<file path="config.mk">
export PLATFORM = ihp-sg13g2
export DESIGN_NAME = ctrl_conditioner_flat
export DESIGN_NICKNAME = d
export VERILOG_FILES = /design/src/rtl/ctrl_conditioner_if.sv /design/src/rtl/ctrl_conditioner.sv /design/src/flat_wrapper.sv
export SDC_FILE = /design/constraint.sdc
export NUM_CORES = 1
export LEC_CHECK = 0
export ABC_CLOCK_PERIOD_IN_PS = 1800
export BUFFER_PORTS_ARGS = -buffer_cell sg13g2_buf_2
export CORE_ASPECT_RATIO = 1.5
export CORE_MARGIN = 20
export CORE_UTILIZATION = 58
export DETAILED_ROUTE_END_ITERATION = 10
export GPL_ROUTABILITY_DRIVEN = 0
export PLACE_DENSITY = 0.8
export SYNTH_ARGS = -nofsm -noshare
export SYNTH_HDL_FRONTEND = slang
export SYNTH_SLANG_ARGS = --single-unit
</file>
<file path="constraint.sdc">
create_clock -name i_clk_pix -period 1.8 [get_ports i_clk_pix]
set_input_delay 0.09 -clock i_clk_pix [delete_from_list [all_inputs] [get_ports i_clk_pix]]
set_output_delay 0.09 -clock i_clk_pix [all_outputs]
set_load 0.005 [all_outputs]
</file>
<file path="src/rtl/ctrl_conditioner_if.sv">
// Control-conditioner bus: raw button/frame/sprite-y inputs in, conditioned
// control word, debounced levels and jump FSM state out.
// There is no valid/ready handshake on this bus: i_btn is a free-running
// asynchronous level, i_frame is a one-cycle strobe that qualifies the frame
// latch, jump sequencing and fall-out check, and every output is a plain
// registered level that is valid on every cycle.
interface ctrl_conditioner_if #(
    parameter int CORDW = 16
);
    logic [5:0]              i_btn;
    logic                    i_frame;
    logic signed [CORDW-1:0] i_spry;
    logic [5:0]              o_ctrl;
    logic [5:0]              o_btn_db;
    logic [1:0]              o_jump_state;

    // Driven by the producer of buttons/frame timing (or a testbench).
    modport master (
        output i_btn, i_frame, i_spry,
        input  o_ctrl, o_btn_db, o_jump_state
    );

    // Used by ctrl_conditioner itself.
    modport slave (
        input  i_btn, i_frame, i_spry,
        output o_ctrl, o_btn_db, o_jump_state
    );
endinterface

</file>
<file path="src/rtl/ctrl_conditioner.sv">
// Button conditioner ahead of the player sprite block: synchronises and
// debounces the raw buttons, frame-aligns movement with left/right
// arbitration, shapes jump into a one-frame request with cooldown and
// respawn into a one-cycle pulse (button or fall-out triggered).
module ctrl_conditioner #(
    parameter logic [15:0] DEBOUNCE_CYCLES = 16'd50000,
    parameter int          JUMP_COOLDOWN   = 8,
    parameter int          CORDW           = 16,
    parameter int          V_RES           = 600,
    parameter int          FALL_MARGIN     = 64
) (
    input  logic i_clk_pix,
    input  logic i_rst_n,
    ctrl_conditioner_if.slave bus
);

    localparam logic [15:0] DB_LAST = DEBOUNCE_CYCLES - 16'd1;
    localparam int CDW = (JUMP_COOLDOWN < 1) ? 1 : $clog2(JUMP_COOLDOWN + 1);
    localparam logic [CDW-1:0] COOL_LOAD = CDW'(JUMP_COOLDOWN);
    // Threshold held one bit wider than the coordinate so the sum cannot wrap.
    localparam logic signed [CORDW:0] FALL_LIMIT = (CORDW+1)'(V_RES + FALL_MARGIN);

    typedef enum logic [1:0] {
        J_IDLE  = 2'd0,
        J_ARMED = 2'd1,
        J_REQ   = 2'd2,
        J_COOL  = 2'd3
    } jump_state_t;

    logic [5:0]              sync_1;
    logic [5:0]              sync_2;
    logic [5:0]              btn_db;
    logic [5:0]              btn_db_q;
    logic [5:0]              db_rise;
    logic                    last_left;
    logic                    eff_left;
    logic                    eff_right;
    logic [3:0]              move_q;
    jump_state_t             jump_q;
    jump_state_t             jump_d;
    logic [CDW-1:0]          cool_q;
    logic [CDW-1:0]          cool_d;
    logic                    resp_pend;
    logic                    resp_pulse;
    logic                    resp_trig;
    logic                    fall_out;
    logic signed [CORDW:0]   spry_ext;

    // Two-flop synchroniser for the asynchronous button levels.
    always_ff @(posedge i_clk_pix or negedge i_rst_n) begin
        if (!i_rst_n) begin
            sync_1 <= '0;
            sync_2 <= '0;
        end else begin
            sync_1 <= bus.i_btn;
            sync_2 <= sync_1;
        end
    end

    // Per-bit debounce: accept a new level only after it has differed from
    // the accepted level for DEBOUNCE_CYCLES consecutive cycles.
    for (genvar n = 0; n < 6; n++) begin : g_db
        logic [15:0] cnt;

        // Count consecutive disagreeing cycles; toggle the accepted level at the limit.
        always_ff @(posedge i_clk_pix or negedge i_rst_n) begin
            if (!i_rst_n) begin
                cnt       <= '0;
                btn_db[n] <= 1'b0;
            end else if (sync_2[n] == btn_db[n]) begin
                cnt <= '0;
            end else if (cnt == DB_LAST) begin
                cnt       <= '0;
                btn_db[n] <= ~btn_db[n];
            end else begin
                cnt <= cnt + 16'd1;
            end
        end
    end

    // Delayed copy of the debounced levels for rising-edge detection.
    always_ff @(posedge i_clk_pix or negedge i_rst_n) begin
        if (!i_rst_n) begin
            btn_db_q <= '0;
        end else begin
            btn_db_q <= btn_db;
        end
    end

    assign db_rise = btn_db & ~btn_db_q;

    // Remember which horizontal direction was pressed most recently; a
    // simultaneous press of both carries no new information and is ignored.
    always_ff @(posedge i_clk_pix or negedge i_rst_n) begin
        if (!i_rst_n) begin
            last_left <= 1'b0;
        end else if (db_rise[0] && !db_rise[1]) begin
            last_left <= 1'b1;
        end else if (db_rise[1] && !db_rise[0]) begin
            last_left <= 1'b0;
        end
    end

    assign eff_left  = btn_db[0] & (~btn_db[1] | last_left);
    assign eff_right = btn_db[1] & (~btn_db[0] | ~last_left);

    // Movement bits only change at frame start so the sprite sees a stable word per frame.
    always_ff @(posedge i_clk_pix or negedge i_rst_n) begin
        if (!i_rst_n) begin
            move_q <= '0;
        end else if (bus.i_frame) begin
            move_q <= {btn_db[3], btn_db[2], eff_right, eff_left};
        end
    end

    // Jump state register with its cooldown frame counter.
    always_ff @(posedge i_clk_pix or negedge i_rst_n) begin
        if (!i_rst_n) begin
            jump_q <= J_IDLE;
            cool_q <= '0;
        end else begin
            jump_q <= jump_d;
            cool_q <= cool_d;
        end
    end

    // Jump sequencing: arm on a press, request for one whole frame, then cool
    // down for JUMP_COOLDOWN frames. Presses outside IDLE are dropped, and a
    // respawn pulse always returns the sequencer to IDLE.
    always_comb begin
        jump_d = jump_q;
        cool_d = cool_q;
        if (resp_pulse) begin
            jump_d = J_IDLE;
            cool_d = '0;
        end else begin
            case (jump_q)
                J_IDLE: begin
                    if (db_rise[4]) jump_d = J_ARMED;
                end
                J_ARMED: begin
                    if (bus.i_frame) jump_d = J_REQ;
                end
                J_REQ: begin
                    if (bus.i_frame) begin
                        if (JUMP_COOLDOWN == 0) begin
                            jump_d = J_IDLE;
                        end else begin
                            jump_d = J_COOL;
                            cool_d = COOL_LOAD;
                        end
                    end
                end
                J_COOL: begin
                    if (bus.i_frame) begin
                        if (cool_q <= CDW'(1)) begin
                            jump_d = J_IDLE;
                            cool_d = '0;
                        end else begin
                            cool_d = cool_q - CDW'(1);
                        end
                    end
                end
                default: begin
                    jump_d = J_IDLE;
                    cool_d = '0;
                end
            endcase
        end
    end

    // Fall-out: sprite top is below the visible area plus margin. Negative
    // coordinates (spawn point above the screen) must never qualify.
    assign spry_ext  = {bus.i_spry[CORDW-1], bus.i_spry};
    assign fall_out  = (spry_ext > FALL_LIMIT);
    assign resp_trig = db_rise[5] | (bus.i_frame & fall_out);

    // Collect respawn triggers during a frame and release one pulse right after i_frame.
    always_ff @(posedge i_clk_pix or negedge i_rst_n) begin
        if (!i_rst_n) begin
            resp_pend  <= 1'b0;
            resp_pulse <= 1'b0;
        end else if (bus.i_frame) begin
            resp_pulse <= resp_pend | resp_trig;
            resp_pend  <= 1'b0;
        end else begin
            resp_pulse <= 1'b0;
            resp_pend  <= resp_pend | resp_trig;
        end
    end

    assign bus.o_ctrl       = {resp_pulse, (jump_q == J_REQ), move_q};
    assign bus.o_btn_db     = btn_db;
    assign bus.o_jump_state = jump_q;

endmodule
</file>
<file path="src/flat_wrapper.sv">
// flat-port wrapper written by rule: the top's interface ports become plain ports
module ctrl_conditioner_flat 
#(
    parameter logic [15:0] DEBOUNCE_CYCLES = 16'd50000,
    parameter int          JUMP_COOLDOWN   = 8,
    parameter int          CORDW           = 16,
    parameter int          V_RES           = 600,
    parameter int          FALL_MARGIN     = 64
)
  (i_clk_pix, i_rst_n, bus_i_btn, bus_i_frame, bus_i_spry, bus_o_ctrl, bus_o_btn_db, bus_o_jump_state);
  ctrl_conditioner_if #(.CORDW(CORDW)) bus_i ();
  input  logic i_clk_pix;
  input  logic i_rst_n;
  input wire logic [$bits(bus_i.i_btn)-1:0] bus_i_btn;
  input wire logic [$bits(bus_i.i_frame)-1:0] bus_i_frame;
  input wire logic [$bits(bus_i.i_spry)-1:0] bus_i_spry;
  output wire logic [$bits(bus_i.o_ctrl)-1:0] bus_o_ctrl;
  output wire logic [$bits(bus_i.o_btn_db)-1:0] bus_o_btn_db;
  output wire logic [$bits(bus_i.o_jump_state)-1:0] bus_o_jump_state;
  assign bus_i.i_btn = bus_i_btn;
  assign bus_i.i_frame = bus_i_frame;
  assign bus_i.i_spry = bus_i_spry;
  assign bus_o_ctrl = bus_i.o_ctrl;
  assign bus_o_btn_db = bus_i.o_btn_db;
  assign bus_o_jump_state = bus_i.o_jump_state;
  ctrl_conditioner #(.DEBOUNCE_CYCLES(DEBOUNCE_CYCLES), .JUMP_COOLDOWN(JUMP_COOLDOWN), .CORDW(CORDW), .V_RES(V_RES), .FALL_MARGIN(FALL_MARGIN)) u_core (.i_clk_pix(i_clk_pix), .i_rst_n(i_rst_n), .bus(bus_i));
endmodule
</file>
==> flow_metrics.tcl, run 1 <==
set metrics [dict create \
    grt_max_degree 17 \
    drt_iter0_drc 297 \
    nNetsFinal 737 \
    slew_violations 0 \
    vdd_drop_max_mv 7.93 \
    ys_ff_latch 131 \
    taps 0 \
    min_period_ps 1310 \
    clock.fmax_mhz 762 \
    cts_buffer_depth 3 \
    post_dp_cell_area_um2 11600 \
    synth_commonest_cells "dfrbpq_1, nor2_1, xnor2_1, nand2_1, xor2_1" \
    drv_fanout 1 \
    fin_crit_sh_pct 72.9 \
    syn_to_final_growth_pct 16.3 \
    final-seq-area_um2 6420 \
    yosys_warnings 1 \
    synth.largest_area_cell "dfrbpq_1" \
    fin_hold_ws_ps 96.7 \
    critPathKind "register to register" \
    clk_latency_ps 360 \
    ys_seq_area_share_pct 56.3 \
    maxCapViolCount 0 \
    htree_levels 5 \
    vias_per_cell 6.36 \
    cts_tree "built" \
    start_kind "register" \
    num_vias 4534 \
    cts_repair_resize_count 0 \
    route.metal4.wl_um 503 \
    tns_ps 0 \
    track_usage_pct 7.27 \
    end_kind "register" \
    dp_hpwl_mm 11.7 \
    rsz0062_at_grt "false" \
    finalClockSkew_ps 9.46 \
    synth_top_area_share_pct 56.3 \
    io_pins 39 \
    core_area_um2 19000 \
    tightest_slew_ps 417 \
    finalInstanceArea_um2 13300 \
    synth_cells 624 \
    required_ps 2030 \
    dr.pass1.iters 4 \
    wirelength_mm 16.6 \
    cts_root_buf "buf_8" \
    yosysMostFrequentCell "dfrbpq_1" \
    crit_arrival_ps 1540 \
    synth_area_leaders "dfrbpq_1, xnor2_1, nor2_1" \
    fillers 809 \
    cts_buffers 49 \
    drc_errors 0 \
    syn_area_um2 11400 \
    metal3_wirelength_mm 6.50 \
    multi_input_area_um2 4450 \
    final-setup-viol-count 0 \
    fp.dieW_um 154 \
    grt_pass1_vias 4469 \
    initial_core_util_pct 60.0 \
    clkTransAtPathRegs_ps 20 \
    io_buffers 38 \
    violations "max-fanout violations" \
    grt_pass1_wl_mm 27.7 \
    hold_viol 0 \
    die_y_um 212 \
    r2r_setup_slack_ps 490 \
    syn_nets 649 \
    drive_gt1_share_pct 12.8 \
    cts.sink_count 131 \
    hold_class "input port to asynchronous set/reset pin" \
    synth_cell_types 28 \
    antenna_found_initial 0 \
    wl_metal2_mm 9.60 \
    critPathMaxFanout 8 \
    diodes 0 \
    final_antenna_net_count 0 \
    relSlewSlack_pct 83.4 \
    dieArea_um2 32700 \
    powerDensity_nw_per_um2 591 \
    grt_overflow 0 \
    syn_avg_cell_area_um2 18.3 \
    wl_per_cell_um 23.3 \
    rows 44 \
    synthFlopType "dfrbpq_1" \
    leakagePower_uw 0.456 \
    status "complete, but fails checks" \
]
routing by layer:
layer	GRT usage (%)	vias to the layer above	part of all wire (%)
Metal1	-	2367	-
Metal2	20.0	2056	58
Metal3	10.2	111	39
Metal4	0	0	3.0
Metal5	0	-	0
registers in the layout, summed over array words and instances (netlist names):
| name | flops |
|---|---|
| u_core.g_db.cnt | 96 |
| u_core.bus.o_btn_db | 6 |
| u_core.sync_1 | 6 |
| u_core.sync_2 | 6 |
| u_core.btn_db_q | 4 |
| u_core.cool_q | 4 |
| u_core.move_q | 4 |
| u_core.bus.o_jump_state | 2 |
| u_core.last_left | 1 |
| u_core.resp_pend | 1 |
| u_core.resp_pulse | 1 |
cell families after synthesis:
kind of cell	share of synthesized area, %
simple gates	23.2
mux	2.55
buf+inv	4.59
compound gates	2.02
xor+xnor	11.3
flops	56.3
path summary, 6_finish.rpt:
| check | from | to | cells past startpoint |
|---|---|---|---|
| min reg2reg | u_core.sync_1[5] | u_core.sync_2[5] | 0 |
| max in group asynchronous | i_rst_n | u_core.sync_1[2] | 4 |
| max reg2reg | u_core.g_db[2].cnt[0] | u_core.g_db[2].cnt[8] | 4 |
| min | i_rst_n | u_core.sync_1[1] | 2 |
| max | u_core.g_db[2].cnt[0] | u_core.g_db[2].cnt[8] | 4 |
| min in group i_clk_pix | u_core.sync_1[5] | u_core.sync_2[5] | 0 |
where the power goes:
group	switching (uW)	total (uW)	internal, uW
clock	1040	3670	2630
combinational	85.0	143	58.2
sequential	30.7	4020	3990
critical path: stages (launching register included):
cell and delay (ps):
dfrbpq_1 240, nand4_1 330, or4_1 280, o21ai_1 250, nor2_1 90
through the flow:
step / instances / setup slack (ps) / total power, uW / util [%]
after CTS: 713 / 509 / 7880 / 69.7
final: 713 / 488 / 7830 / 69.7
after detailed placement: 652 / 521 / 4180 / 61.0
after floorplan: 624 / 746 / 4100 / -
after global routing: 713 / 371 / 8040 / 69.7
after global placement: 652 / 554 / 4170 / 61.0
final cells by class:
cell class                      count  share of cell area [%]
Sequential cell                   131                    48.4
Multi-Input combinational cell    426                    33.6
Clock buffer                       49                    11.3
Timing Repair Buffer               81                    5.57
Inverter                           23                   0.945
Clock inverter                      3                   0.123
repair_timing:
action                                 4_1_cts  5_1_grt
endpoints found under the hold margin       11        0
setup buffers                                0        0
hold buffers                                 9        0
cells in the final DEF (no fill, tap or decap), drive strengths merged:
| master | n |
|---|---|
| buf | 121 |
| xnor2 | 59 |
| a21o | 4 |
| and2 | 1 |
| nand4 | 26 |
| and4 | 9 |
| or4 | 9 |
| nand2b | 10 |
| or2 | 12 |
| nor2b | 11 |
| o21ai | 11 |
| inv | 26 |
| nand2 | 37 |
| nor2 | 113 |
| a22oi | 1 |
| nor3 | 22 |
| mux2 | 16 |
| a21oi | 6 |
| dlygate4sd3 | 9 |
| nor4 | 24 |
| a221oi | 1 |
| xor2 | 30 |
| nand3 | 24 |
| dfrbpq | 131 |
Note: power is estimated with default switching activity, not from simulation.
==> run 2, diff against run 1 <==
--- a/config.mk
+++ b/config.mk
@@ -5,14 +5,14 @@
 export SDC_FILE = /design/constraint.sdc
 export NUM_CORES = 1
 export LEC_CHECK = 0
-export ABC_CLOCK_PERIOD_IN_PS = 1800
+export ABC_CLOCK_PERIOD_IN_PS = 1120
 export BUFFER_PORTS_ARGS = -buffer_cell sg13g2_buf_2
 export CORE_ASPECT_RATIO = 1.5
 export CORE_MARGIN = 20
-export CORE_UTILIZATION = 58
+export CORE_UTILIZATION = 54
 export DETAILED_ROUTE_END_ITERATION = 10
 export GPL_ROUTABILITY_DRIVEN = 0
-export PLACE_DENSITY = 0.8
+export PLACE_DENSITY = 0.78
 export SYNTH_ARGS = -nofsm -noshare
 export SYNTH_HDL_FRONTEND = slang
 export SYNTH_SLANG_ARGS = --single-unit
==> constraint.sdc (replaced) <==
create_clock -name i_clk_pix -period 1.12 [get_ports i_clk_pix]
set_input_delay 0.056 -clock i_clk_pix [delete_from_list [all_inputs] [get_ports i_clk_pix]]
set_output_delay 0.056 -clock i_clk_pix [all_outputs]
set_load 0.005 [all_outputs]
==> run 2 against run 1 <==
Net effect:
- the run still ends with max-fanout violations unresolved
- setup slack got worse by 430 ps
- first-iteration DRC count decreased by 5.4%
- register-to-register slack got worse by 430 ps
- design area increased by 4.0%
- sequential share of layout area decreased by 1.8 points
- clock power increased by 60%
- global-route usage decreased by 0.21 points
- sequential power increased by 60%
- clock skew decreased by 3.3 ps
- via count increased by 1.8%
- die area increased by 5.7%
==> flow_metrics.tcl, run 2 (synthesized netlist as in run 1, its figures left out) <==
set metrics [dict create \
    regMostFlops "u_core.g_db.cnt" \
    diodes 0 \
    cts_buffer_depth 3 \
    final_antenna_net_count 0 \
    cts_buffers 49 \
    wl_per_cell_um 23.9 \
    core_area_um2 20500 \
    finalClockSkew_ps 6.21 \
    status "complete, but fails checks" \
    drv_fanout 1 \
    drc_errors 0 \
    tightest_slew_ps 263 \
    violations "max-fanout violations" \
    final_cell_mix "dfrbpq_1, nor2_1, xnor2_1, buf_1, buf_2" \
    relSlewSlack_pct 89.5 \
    die_y_um 218 \
    slowest_delay_ps 220 \
    path_cells "nand4_1 > buf_2 > or4_1 > o21ai_1 > buf_2 > nor2_1" \
    layout_commonest_cell "dfrbpq_1" \
    drt_iter0_drc 281 \
    cts.sink_count 131 \
    maxCapViolCount 0 \
    vias_per_cell 6.08 \
    rr_endpoint "u_core.g_db[4].cnt[8]" \
    crit_arrival_ps 1310 \
    fin_crit_sh_pct 94.8 \
    cpLargestDelayFamily "simple AND/OR/NAND/NOR gates" \
    dr.pass1.iters 4 \
    critPathMaxFanout 6 \
    hold_viol 0 \
    clkTransAtPathRegs_ps 20 \
    critPathSlowestCell "dfrbpq_1" \
    final-setup-viol-count 0 \
    syn_to_final_growth_pct 21.0 \
    initial_core_util_pct 55.5 \
    clk_latency_ps 360 \
    critPathBufInv 2 \
    r2r_setup_slack_ps 60 \
    powerDensity_nw_per_um2 915 \
    startpoint "u_core.g_db[4].cnt[2]" \
    cp.depth 6 \
    wirelength_mm 18.1 \
    post_dp_cell_area_um2 11900 \
    finalInstanceArea_um2 13800 \
    r2r-start "u_core.g_db[4].cnt[2]" \
    io_pins 39 \
    taps 0 \
    grt_overflow 0 \
    rows 46 \
    post-route-util_pct 67.1 \
    vdd_drop_max_mv 9.25 \
    final_cells 759 \
    track_usage_pct 7.06 \
    htree_levels 5 \
    num_vias 4617 \
    dieArea_um2 34600 \
    cts_tree "built" \
    hold_class "input port to register" \
    dp_hpwl_mm 12.4 \
    path_common_cell "buf_2" \
    grt_max_degree 17 \
    fp.dieW_um 159 \
    drive_gt1_share_pct 16.3 \
    cts_root_buf "buf_8" \
    grt_pass1_wl_mm 28.8 \
    leakagePower_uw 0.524 \
    io_buffers 38 \
    clock.fmax_mhz 942 \
    fin_hold_ws_ps 25.4 \
    start_kind "register" \
    reg2reg_depth 6 \
    tns_ps 0 \
    slew_violations 0 \
    dp_cells 687 \
    largest_reg_flops 96 \
    antenna_found_initial 0 \
    worstSetupEndpoint "u_core.g_db[4].cnt[8]" \
    grt_pass1_vias 4573 \
    min_period_ps 1060 \
    critPathKind "register to register" \
    required_ps 1370 \
    nNetsFinal 783 \
    end_kind "register" \
    fillers 908 \
]
run 2: cell count changes in the layout (fill, tap and decap cells not counted), moves of 2 or more:
cell,change
dfrbpq_2,+4
nor4_1,-9
dfrbpq_1,-4
a21o_1,-2
a21o_2,+2
buf_2,+16
dlygate4sd3_1,+4
nor4_2,+9
buf_1,+25
run 2: worst min path at each step:
stage | start | end | slack [ps] | cells past startpoint
final | bus_i_spry[5] | u_core.resp_pulse | 30 | 5
after global routing | i_rst_n | u_core.g_db[3].cnt[7] | 40 | 2
after CTS | bus_i_spry[5] | u_core.resp_pulse | 6 | 5
after detailed placement | bus_i_btn[4] | u_core.sync_1[4] | 150 | 1
after global placement | bus_i_btn[5] | u_core.sync_1[5] | 150 | 1
after floorplan | bus_i_btn[0] | u_core.sync_1[0] | 90 | 0
run 2: layer usage:
layer,vias to the layer above,GRT usage [%],wire length [um],share of wire [%]
Metal5,-,0,0,0
Metal4,0,0.144,639,3.5
Metal3,111,9.45,6880,38
Metal2,2051,20.0,10600,58
Metal1,2455,-,-,-
run 2: power by group:
group          total, uW  internal, uW  switching, uW
clock               5890          4230           1660
combinational        280           120            160
sequential          6450          6410           37.8
run 2: timing repair:
item | 4_1_cts | 5_1_grt
setup buffers | 1 | 6
pin swaps | 2 | 5
hold buffers | 13 | 0
gates resized for setup | 0 | 23
setup endpoints to repair | 7 | 42
endpoints found under the hold margin | 9 | 0
run 2: layout make-up:
| class | instances | area (um2) | area share, % |
|---|---|---|---|
| Sequential cell | 131 | 6420 | 46.6 |
| Multi-Input combinational cell | 426 | 4560 | 33.1 |
| Clock buffer | 49 | 1500 | 10.9 |
| Timing Repair Buffer | 127 | 1150 | 8.37 |
| Inverter | 23 | 125 | 0.908 |
| Clock inverter | 3 | 16.3 | 0.118 |
run 2: worst min-delay path, delay by kind of cell:
kind / cells / cell delay [ps]
buffers and inverters: 1 / 50
AND/OR/NAND/NOR: 2 / 80
AO/OA/AOI/OAI: 2 / 120
run 2: metrics by stage:
stage	power (uW)	setup WS [ps]
2_1_floorplan	6600	65.9
3_3_place_gp	6720	31.9
3_5_place_dp	6740	2.32
4_1_cts	12700	0.408
5_1_grt	12900	-29.4
6_report	12600	58.0
==> run 3, diff against run 2 <==
--- a/config.mk
+++ b/config.mk
@@ -10,9 +10,11 @@
 export CORE_ASPECT_RATIO = 1.5
 export CORE_MARGIN = 20
 export CORE_UTILIZATION = 54
+export CTS_CLUSTER_DIAMETER = 100
 export DETAILED_ROUTE_END_ITERATION = 10
 export GPL_ROUTABILITY_DRIVEN = 0
 export PLACE_DENSITY = 0.78
+export SETUP_SLACK_MARGIN = 0.4
 export SYNTH_ARGS = -nofsm -noshare
 export SYNTH_HDL_FRONTEND = slang
 export SYNTH_SLANG_ARGS = --single-unit
==> run 3 against run 2 <==
Net effect:
- the run ends with max-fanout violations, negative setup slack unresolved
- critical path type unchanged
- clock power up 2%
- non-clock buffer count up 138
- die area unchanged
- setup slack worse by 70 ps
- register-to-register slack worse by 70 ps
- via count up 24%
- combinational power up 76%
- highest routed layer is now Metal5
==> flow_metrics.tcl, run 3 (synthesized netlist as in run 1, its figures left out) <==
set metrics [dict create \
    status "complete, but fails checks" \
    violations "max-fanout violations, negative setup slack" \
    route.metal4.wl_mm 1.90 \
    dp_hpwl_mm 12.4 \
    hold_start "bus_i_spry[5]" \
    grtUsagemetal4_pct 0.158 \
    powerDensity_nw_per_um2 793 \
    path_cells "nand4_1 > buf_2 > or4_1 > o21ai_1 > buf_4 > nor2_2" \
    r2r-start "u_core.g_db[4].cnt[3]" \
    wirelength_mm 25.9 \
    initial_core_util_pct 55.5 \
    hold_viol 0 \
    num_vias 5719 \
    slowest_delay_ps 190 \
    grt_max_degree 17 \
    track_usage_pct 8.70 \
    wl_metal2_mm 15.2 \
    fillers 627 \
    critPathBufInv 2 \
    post-route-util_pct 79.8 \
    drive_gt1_share_pct 41.8 \
    final_cell_mix "buf_1, buf_2, buf_8" \
    clock.fmax_mhz 883 \
    taps 0 \
    finalClockSkew_ps 21.1 \
    syn_to_final_growth_pct 43.8 \
    clk_latency_ps 380 \
    relSlewSlack_pct 89.4 \
    rows 46 \
    die_y_um 218 \
    antenna_found_initial 0 \
    nNetsFinal 921 \
    cts_buffers 49 \
    cts_tree "built" \
    busiest_layer "Metal2" \
    grt_pass1_vias 5177 \
    io_buffers 38 \
    critPathKind "register to register" \
    fin_ws_ps -12.5 \
    metal3_wirelength_mm 8.82 \
    post_dp_cell_area_um2 12200 \
    crit_arrival_ps 1380 \
    vdd_drop_max_mv 10.4 \
    dr.pass1.iters 5 \
    grt_overflow 0 \
    regMostFlops "u_core.g_db.cnt" \
    vias_per_cell 6.37 \
    htree_levels 5 \
    layout_commonest_cell "buf_1" \
    diodes 0 \
    min_period_ps 1130 \
    io_pins 39 \
    cpLargestDelayFamily "simple AND/OR/NAND/NOR gates" \
    startpoint "u_core.g_db[4].cnt[3]" \
    dieArea_um2 34600 \
    required_ps 1370 \
    slew_violations 0 \
    wl_per_cell_um 28.9 \
    r2r_setup_slack_ps -10 \
    metal2_usage_pct 26.2 \
    gr-usage-metal3_pct 10.5 \
    leakagePower_uw 0.438 \
    rsz0062_at_grt "true" \
    tns_ps -79.7 \
    core_area_um2 20500 \
    finalInstanceArea_um2 16400 \
    final_antenna_net_count 0 \
    grt_pass1_wl_mm 35.0 \
    start_kind "register" \
    largest_reg_flops 96 \
    drv_fanout 1 \
    critPathMaxFanout 6 \
    cts_buffer_depth 3 \
    cts_root_buf "buf_8" \
    end_kind "register" \
    clkTransAtPathRegs_ps 20 \
    cts.sink_count 131 \
    critPathSlowestCell "dfrbpq_2" \
    drt_iter0_drc 426 \
    tightest_slew_ps 265 \
    fp.dieW_um 159 \
    final-setup-viol-count 8 \
    drc_errors 0 \
    hold_class "input port to register" \
    maxCapViolCount 0 \
    fin_crit_sh_pct 101 \
]
## run 3: changes by cell type in the layout (fill, tap and decap cells not counted), sizes merged
| cell | before | now |
|---|---|---|
| dlygate4sd3 | 13 | 15 |
| buf | 163 | 300 |
## run 3: through the flow
| stage | setup WS [ps] | instances | hold WS [ps] | total power (uW) |
|---|---|---|---|---|
| detailed placement | 24.0 | 692 | 149 | 6740 |
| floorplan | 70.9 | 624 | 88.2 | 6600 |
| CTS | 98.6 | 853 | 22.3 | 12800 |
| global route | -103 | 898 | 54.9 | 13300 |
| finish | -12.5 | 898 | 33.7 | 13000 |
| global placement | 71.5 | 692 | 148 | 6730 |
## run 3: final cells by class
class / instances / area (um2) / share of cell area, %
clock buffer: 50 / 1510 / 9.23
inverter: 23 / 131 / 0.798
clock inverter: 3 / 16.3 / 0.0997
sequential: 131 / 6540 / 39.9
timing repair buffer: 265 / 3110 / 19.0
multi-input combinational: 426 / 5060 / 30.9
## run 3: timing repair
| action | in CTS | in global routing |
|---|---|---|
| pin swaps | 77 | 88 |
| setup endpoints to repair | 111 | 116 |
| hold endpoints to repair | 10 | 0 |
| resized for setup | 170 | 119 |
| hold buffers | 15 | 0 |
| setup buffers | 93 | 45 |
## run 3: report_power, final
part           internal, uW  switching [uW]
Combinational           255             238
Clock                  4250            1790
Sequential             6430            31.6
Total                 10900            2060
## run 3: worst paths after layout
path | endpoint | depth (start not counted)
max reg2reg | u_core.g_db[4].cnt[9] | 6
min in group asynchronous | u_core.g_db[1].cnt[4] | 2
min reg2reg | u_core.sync_2[4] | 0
min | u_core.resp_pulse | 5
max in group asynchronous | u_core.move_q[0] | 3
max | u_core.g_db[4].cnt[9] | 6
## run 3: worst reg2reg max path, stage by stage (launching register included)
cell      delay (ps)
dfrbpq_2         190
nand4_1          160
buf_2            130
or4_1            190
o21ai_1          140
buf_4            160
nor2_2            40
## run 3: layer usage
| layer | part of all wire (%) | vias to the layer above |
|---|---|---|
| Metal1 | - | 2745 |
| Metal2 | 59 | 2717 |
| Metal4 | 7.3 | 2 |
| Metal5 | 0.0077 | - |
| Metal3 | 34 | 255 |
